**config.mk**
```make
export PLATFORM = ihp-sg13g2
export DESIGN_NAME = led_dec_ctrl
export DESIGN_NICKNAME = d
export VERILOG_FILES = /design/src/rtl/led_dec_ctrl.sv
export SDC_FILE = /design/constraint.sdc
export NUM_CORES = 1
export LEC_CHECK = 0
export BUFFER_PORTS_ARGS = -buffer_cell sg13g2_buf_2
export CAP_MARGIN = 20
export CORE_ASPECT_RATIO = 1.25
export CORE_MARGIN = 22
export CORE_UTILIZATION = 55
export CTS_CLUSTER_DIAMETER = 60
export DETAILED_ROUTE_END_ITERATION = 8
export MAX_ROUTING_LAYER = Metal4
export PLACE_DENSITY = 0.75
export SLEW_MARGIN = 20
export SYNTH_ARGS = -nofsm -noshare
export SYNTH_HDL_FRONTEND = slang
export SYNTH_SLANG_ARGS = --single-unit
```
**constraint.sdc**
```tcl
create_clock -name clk -period 1.66 [get_ports clk]
set_input_delay 0.332 -clock clk [delete_from_list [all_inputs] [get_ports clk]]
set_output_delay 0.332 -clock clk [all_outputs]
set_load 0.02 [all_outputs]
```
**src/rtl/led_dec_ctrl.sv**
```systemverilog
// led_dec_ctrl: debounced switch/button front end, manual/scan/hold select FSM
// and registered one-hot LED decode for the 2-to-3 LED decoder.
module led_dec_ctrl #(
  parameter int DB_CYCLES   = 4,
  parameter int STEP_CYCLES = 8,
  parameter int CNT_W       = 16
) (
  input  logic       clk,
  input  logic       rst,
  input  logic [1:0] switch,
  input  logic       mode_btn,
  output logic [1:0] sel,
  output logic [2:0] led,
  output logic [1:0] mode
);
  typedef enum logic [1:0] {MANUAL = 2'b00, SCAN = 2'b01, HOLD = 2'b10} state_e;
  localparam logic [CNT_W-1:0] DB_LAST   = CNT_W'(DB_CYCLES - 1);
  localparam logic [CNT_W-1:0] STEP_LAST = CNT_W'(STEP_CYCLES - 1);
  state_e           state_q, state_d;
  logic [1:0]       sw_s1_q, sw_s2_q, sw_db_q, sw_db_d, sel_q, sel_d;
  logic             btn_s1_q, btn_s2_q, btn_db_q, btn_db_d, btn_prev_q, btn_ev;
  logic [CNT_W-1:0] sw_cnt_q, sw_cnt_d, btn_cnt_q, btn_cnt_d, step_q, step_d;
  logic [2:0]       led_q;
  always_comb begin
    sw_cnt_d  = (sw_s2_q == sw_db_q || sw_cnt_q == DB_LAST) ? '0 : sw_cnt_q + 1'b1;
    sw_db_d   = (sw_s2_q != sw_db_q && sw_cnt_q == DB_LAST) ? sw_s2_q : sw_db_q;
    btn_cnt_d = (btn_s2_q == btn_db_q || btn_cnt_q == DB_LAST) ? '0 : btn_cnt_q + 1'b1;
    btn_db_d  = (btn_s2_q != btn_db_q && btn_cnt_q == DB_LAST) ? btn_s2_q : btn_db_q;
  end
  assign btn_ev = btn_db_q & ~btn_prev_q;
  // A button event on a step wrap changes mode and drops the step.
  always_comb begin
    state_d = state_q;
    sel_d   = sel_q;
    step_d  = step_q;
    case (state_q)
      MANUAL: begin
        state_d = btn_ev ? SCAN : MANUAL;
        sel_d   = btn_ev ? 2'b01 : sw_db_q;
        step_d  = btn_ev ? '0 : step_q;
      end
      SCAN: begin
        state_d = btn_ev ? HOLD : SCAN;
        if (!btn_ev) begin
          step_d = (step_q == STEP_LAST) ? '0 : step_q + 1'b1;
          sel_d  = (step_q != STEP_LAST) ? sel_q : (sel_q == 2'b11) ? 2'b01 : sel_q + 2'b01;
        end
      end
      HOLD: begin
        state_d = btn_ev ? MANUAL : HOLD;
        sel_d   = btn_ev ? sw_db_q : sel_q;
      end
      default: begin
        state_d = MANUAL;
        sel_d   = 2'b00;
        step_d  = '0;
      end
    endcase
  end
  always_ff @(posedge clk) begin
    if (rst) begin
      state_q    <= MANUAL;
      sw_s1_q    <= '0;
      sw_s2_q    <= '0;
      sw_db_q    <= '0;
      sw_cnt_q   <= '0;
      btn_s1_q   <= 1'b0;
      btn_s2_q   <= 1'b0;
      btn_db_q   <= 1'b0;
      btn_prev_q <= 1'b0;
      btn_cnt_q  <= '0;
      step_q     <= '0;
      sel_q      <= 2'b00;
      led_q      <= 3'b000;
    end else begin
      state_q    <= state_d;
      sw_s1_q    <= switch;
      sw_s2_q    <= sw_s1_q;
      sw_db_q    <= sw_db_d;
      sw_cnt_q   <= sw_cnt_d;
      btn_s1_q   <= mode_btn;
      btn_s2_q   <= btn_s1_q;
      btn_db_q   <= btn_db_d;
      btn_prev_q <= btn_db_q;
      btn_cnt_q  <= btn_cnt_d;
      step_q     <= step_d;
      sel_q      <= sel_d;
      led_q      <= {sel_q == 2'b11, sel_q == 2'b10, sel_q == 2'b01};
    end
  end
  assign sel  = sel_q;
  assign led  = led_q;
  assign mode = state_q;
endmodule

```
==> summary.md, run 1 <==
| Metric | Value |
|---|---|
| TritonCTS Buffers | 17 |
| Hold_buf cts | 0 |
| Share of layout cells above drive strength 1 | 0.07289 |
| Final setup TNS | 0 ns |
| Dpl hpwl | slightly below 6000 microns |
| Pre-antenna DRT Iters | 4 |
| Initial Util | 0.5572 |
| Leak | 246.0 nW |
| Worst VDD drop | 0.004665 V |
| Failing checks | max-fanout violations |
| Pwr Density | around 500 nW/um^2 |
| Htree depth | 4 |
| Tot GR Track Use | 0.07849 |
| DRC Markers | 0 |
| Max Cap Viol | 0 |
| Tap cells | 0 |
| CP Cell Sequence | nor2b_2 > nand3b_1 > a21o_1 > buf_1 > or3_2 > a21oi_1 |
| Length of routed wiring on Metal2 | 4620 microns |
| Crit path buf inv count | 1 |
| Seq/Total Area, Yosys | 0.5526 |
| Post-synth top area cell | dfrbpq_1 |
| Largest net degree at the start of global routing | 17 |
| Final Critical Period | 1.326 ns |
| Max incr delay on CP | between 0.2 and 0.25 ns |
| Required @ worst endpoint | 1.87 ns |
| Post-CTS setup buffer count | 0 |
| Synth Instances | around 330 |
| First-pass GRT wire length | between 10,000 and 15,000 microns |
| RSZ-0062 raised after global routing | false |
| Final ANT Viol Nets | 0 |
| Vias in the first global route | 2,314 |
| Rows | 30 |
| Rel. slew slack | 0.8589 |
| F_max | approximately 750 MHz |
| Worst setup EP type | flip-flop |
| Warnings, synthesis | 1 |
| Worst hold path type | input port to flip-flop |
| GR Overflow Total | 0 |
| PortBufs | 11 |
| Syn_area_per_cell | 17.52 sq um |
| Seq cells post-synth | 65 |
| Flip-flop and latch area | approximately 3200 sq um |
| Via density | 5.362 |
| # IOs | 12 |
| Clk_skew | 0.004928 ns |
| Final setup violation count | 0 |
| Slowest-stage cell, CP | dfrbpq_1 |
| Worst Max-Slew Pin Slew | ~0.35 ns |
| Status | complete, but fails checks |
| Top cell type's share of synthesized area | 0.5526 |
| Die ar. | around 21,000 sq um |
| Area growth, synth to finish | 18.39% |
| Antenna violations before repair | 0 |
| Clock transition at path regs | 0.03 ns |
| Design Power | between 3 and 4 mW |
| Area of the multi-input gates | ~2400 sq um |
| Critical Path AT | ~1.5 ns |
| Crit Path Max Fanout | 6 |
| Die Height | between 150 and 200 microns |
| Metal3 WL post-DR | between 3000 and 4000 microns |
| Max Root-Sink Buffers | 2 |
| CTS root buffer | buf_4 |
| Yosys cell types | 28 |
| Core ar. | 10,340 sq um |
| CTS tree | built |
| Final hold violations | 0 |
| Average wire per standard cell | 18.11 microns |
| Final Cycle Share | 0.7990 |
| Max-fanout violation count | 1 |
| Top Family by Delay on Critical Path | simple AND/OR/NAND/NOR gates |
| Final Wtd Congestion | 0.5843 |
| Worst setup SP type | flip-flop |
| Post-Syn Area | 5763 sq um |
| Fill count | 525 |
| Clock tree sinks | 65 |
| Commonest cells after routing, fill and taps aside | 65 x dfrbpq_1, 65 x tiehi, 44 x nor2_1 |
| Ranking of synthesized cells by area | dfrbpq_1 55%, nor2_1 5.5%, xnor2_1 4.3%, xor2_1 4.3%, a21oi_1 4.3% |
| Via count | 2,354 |
| Diode count | 0 |
| Max-slew violation count | 0 |
| Nets | 431 |
| Routed Metal4 length | 176 microns |
| Die W | 135.6 microns |
| Cts repair resizes | 0 |
| Latest clock arrival within the worst-skew pair | 0.34 ns |
| Setup CP Type | flip-flop to flip-flop |
| Drt first-iter violations | 112 |
| Drt total wl | 7951 microns |
-- metrics by stage --
stage	utilization	cell area, sq um	hold WS, ns	cells	worst slack, ns
global route	0.6596	6822	0.1155	439	0.1977
global placement	0.6139	6349	0.2489	407	0.3822
floorplan	-	6227	0.2464	393	0.4727
detailed placement	0.6139	6349	0.2483	407	0.3439
finish	0.6596	6822	0.1503	439	0.3336
CTS	0.6596	6822	0.1322	439	0.3379
-- state kept, by name, indices dropped and copies added (netlist names), 3 cells and up --
name and flops:
step_q 16, sw_cnt_q 16, btn_cnt_q 16, led 3
-- cells by family (layout without fill, tap and decap cells) --
| logic type | Yosys count | count (layout) | share of synthesized area |
|---|---|---|---|
| buf+inv | 22 | 68 | 0.02424 |
| simple gates | 157 | 157 | 0.2535 |
| flops | 65 | 65 | 0.5526 |
| other cells | 1 | 65 | 0.001259 |
| compound gates | 50 | 50 | 0.08281 |
| xor+xnor | 34 | 34 | 0.08564 |
-- path summary, 6_finish.rpt --
path | cells after the start | to | start | slack [ns]
worst max-delay path | 6 | step_q[8] | btn_db_q | 0.33
worst min-delay path | 2 | btn_s1_q | mode_btn | 0.15
worst max register to register | 6 | step_q[8] | btn_db_q | 0.33
worst min register to register | 1 | btn_s2_q | btn_s1_q | 0.25
-- cells in the mapped netlist --
cell / count
a221oi_1: 1
nor4_1: 9
nor2b_2: 1
nand3_1: 15
nand2b_1: 7
nand4_1: 7
buf_1: 11
or2_1: 4
nor4_2: 1
xnor2_1: 17
tiehi: 1
nor2_1: 44
dfrbpq_1: 65
o21ai_1: 17
and4_1: 7
or4_1: 1
and2_1: 7
a21oi_1: 27
inv_1: 11
nor3_1: 9
a21o_1: 5
and3_1: 3
nand2_1: 19
nand3b_1: 2
or3_2: 2
xor2_1: 17
nor2b_1: 10
or3_1: 9
-- per-layer routing --
layer | vias to the layer above | share of wire | GRT usage
Metal1 | 1323 | - | -
Metal2 | 993 | 0.58 | 0.1541
Metal3 | 38 | 0.40 | 0.08079
Metal4 | 0 | 0.022 | 0
Metal5 | - | 0 | -
-- report_power, final --
| group | switching, mW | total (mW) | internal (mW) |
|---|---|---|---|
| registers | 0.00297 | 2.13 | 2.13 |
| logic | 0.0321 | 0.0437 | 0.0116 |
| clock network | 0.457 | 1.21 | 0.753 |
-- final cells by class --
cell class	count	area share
inverters	11	0.008777
flip-flops and latches	65	0.4668
tie cells	65	0.06915
multi-input cells	241	0.3564
repair buffers	25	0.02952
clock inverters	15	0.01197
clock buffers	17	0.05745
No activity file was read; power rests on OpenSTA's default activity.
==> inputs of run 2 (changes only) <==
clock period = 1.4 ns   (was 1.66 ns; I/O delays follow)
==> summary.md, run 2 (synthesis gave the netlist of run 1 again) <==
| Metric | Value |
|---|---|
| Worst r2r path cells | 6 (unchanged) |
| Rel. slew slack | 0.9120 (+0.05310) |
| First-pass GRT wire length | 13,870 microns (+3.6%) |
| Latest clock arrival within the worst-skew pair | 0.34 ns (about the same) |
| Max Root-Sink Buffers | 2 (unchanged) |
| Vias in the first global route | 2,451 (+5.9%) |
| Die W | 135.6 microns (unchanged) |
| Clock tree sinks | 65 (unchanged) |
| Tap cells | 0 (unchanged) |
| Hold_buf cts | 0 (unchanged) |
| Hold path startpoint | switch[0] |
| Drt total wl | 8138 microns (+2.4%) |
| Max-slew violation count | 0 (unchanged) |
| Diode count | 0 (unchanged) |
| Worst setup SP type | flip-flop |
| Final setup violation count | 0 (unchanged) |
| Worst setup EP type | flip-flop |
| CTS tree | built |
| Dpl hpwl | 6067 microns (+2.3%) |
| Via density | 5.366 (about the same) |
| Share of layout cells above drive strength 1 | 0.07675 (+0.003856) |
| Setup CP Type | flip-flop to flip-flop |
| Clk_skew | 0.006619 ns (+0.001691 ns) |
| Top Family by Delay on Critical Path | simple AND/OR/NAND/NOR gates |
| Final ANT Viol Nets | 0 (unchanged) |
| Tot GR Track Use | 0.08000 (+0.001506) |
| Final Wtd Congestion | 0.5834 (-0.15%) |
| Failing checks | max-fanout violations |
| Worst Max-Slew Pin Slew | 0.2206 ns (-0.1331 ns) |
| # IOs | 12 (unchanged) |
| TritonCTS Buffers | 17 (unchanged) |
| PortBufs | 11 (unchanged) |
| Max-fanout violation count | 1 (unchanged) |
| Hold depth | 2 (unchanged) |
| Slowest-stage cell, CP | nand3b_1 |
| F_max | 772.6 MHz (+2.5%) |
| Final Util | 0.6637 (+0.004035) |
| Largest regs | btn_cnt_q (16), step_q (16), sw_cnt_q (16) |
| GR Overflow Total | 0 (unchanged) |
| Post-CTS setup buffer count | 0 (unchanged) |
| Max Cap Viol | 0 (unchanged) |
| Status | complete, but fails checks |
| Drt first-iter violations | 105 (-6.3%) |
| Area growth, synth to finish | 19.11% |
| Final Cycle Share | 0.9246 (+0.1255) |
| Worst hold path type | input port to flip-flop |
| RSZ-0062 raised after global routing | false |
| Die ar. | 21,480 sq um (unchanged) |
| Pre-antenna DRT Iters | 4 (unchanged) |
| Via count | 2,377 (+0.98%) |
| Core ar. | 10,340 sq um (unchanged) |
| Die Height | 158.4 microns (unchanged) |
| Leak | 238.7 nW (-3.0%) |
| Antenna violations before repair | 0 (unchanged) |
| CTS root buffer | buf_4 |
| Cts repair resizes | 0 (unchanged) |
| DRC Markers | 0 (unchanged) |
| Final Critical Period | 1.294 ns (-0.03198 ns) |
| Nets | 435 (+0.93%) |
| Crit Path Max Fanout | 7 (+1) |
| Final hold slack | 0.09161 ns (-0.05872 ns) |
| Largest net degree at the start of global routing | 17 (unchanged) |
| Reg2Reg Setup Slack | 0.11 ns (-0.23 ns) |
| Max incr delay on CP | 0.23 ns (about the same) |
| Crit path buf inv count | 1 (unchanged) |
| Pwr Density | 585.7 nW/um^2 (+18%) |
| Worst Hold Path EP | sw_s1_q[0] |
| Final hold violations | 0 (unchanged) |
| CP Cell Sequence | nor2b_2 > nand3b_1 > and2_1 > buf_1 > o21ai_1 > a21oi_1 |
| RR Endpoint | step_q[12] |
| Required @ worst endpoint | 1.61 ns (-0.26 ns) |
| Initial Util | 0.5572 (unchanged) |
| Rows | 30 (unchanged) |
| Average wire per standard cell | 18.37 microns (+1.4%) |
| Worst VDD drop | 0.004803 V (+2.9%) |
| Commonest cells after routing, fill and taps aside | 65 x dfrbpq_1, 65 x tiehi, 44 x nor2_1 |
| Critical Path AT | 1.51 ns (-0.03 ns) |
| Reg2reg start | btn_db_q |
| Clock transition at path regs | 0.03 ns (about the same) |
| Final std cells w/o fill | 443 (+0.91%) |
| Final setup TNS | 0 ns (unchanged) |
| Dpl cells | 411 (+0.98%) |
| Htree depth | 4 (unchanged) |
run 2: final cells by class:
type,count,area [sq um]
Tie cell,65,471.7
Timing Repair Buffer,29,232.2
Clock inverter,15,81.65
Multi-Input combinational cell,241,2442
Sequential cell,65,3184
Inverter,11,59.88
Clock buffer,17,391.9
Fill cell,547,3478
run 2: worst register-to-register path, stage by stage (launching register included):
cell	delay, ns
dfrbpq_1	0.22
nor2b_2	0.19
nand3b_1	0.24
and2_1	0.20
buf_1	0.14
o21ai_1	0.12
a21oi_1	0.07
run 2: worst max-delay path by stage:
stage	startpoint	to	slack [ns]	cells past startpoint
floorplan	step_q[7]	step_q[14]	0.21	5
global placement	btn_cnt_q[2]	btn_cnt_q[15]	0.18	5
detailed placement	sw_cnt_q[2]	sw_cnt_q[15]	0.13	5
CTS	sw_cnt_q[2]	sw_cnt_q[15]	0.11	5
global route	btn_db_q	step_q[13]	0.01	6
finish	btn_db_q	step_q[12]	0.11	6
run 2: power by group:
| part | switching, mW | internal [mW] |
|---|---|---|
| clock | 0.549 | 0.893 |
| sequential | 0.00385 | 2.52 |
| combinational | 0.0386 | 0.0140 |
run 2: per-stage QoR:
| step | area (sq um) | power, mW | setup WS (ns) |
|---|---|---|---|
| 3_5_place_dp | 6379 | 2.601 | 0.1250 |
| 6_report | 6864 | 4.020 | 0.1056 |
| 4_1_cts | 6853 | 4.051 | 0.1051 |
| 2_1_floorplan | 6227 | 2.589 | 0.2127 |
| 5_1_grt | 6864 | 4.146 | 0.01149 |
| 3_3_place_gp | 6379 | 2.600 | 0.1795 |
run 2: layer usage:
layer	vias up	wire, microns	global-route usage
Metal4	0	185	0
Metal3	38	3157	0.08164
Metal1	1334	-	-
Metal2	1005	4796	0.1579
Metal5	-	0	-
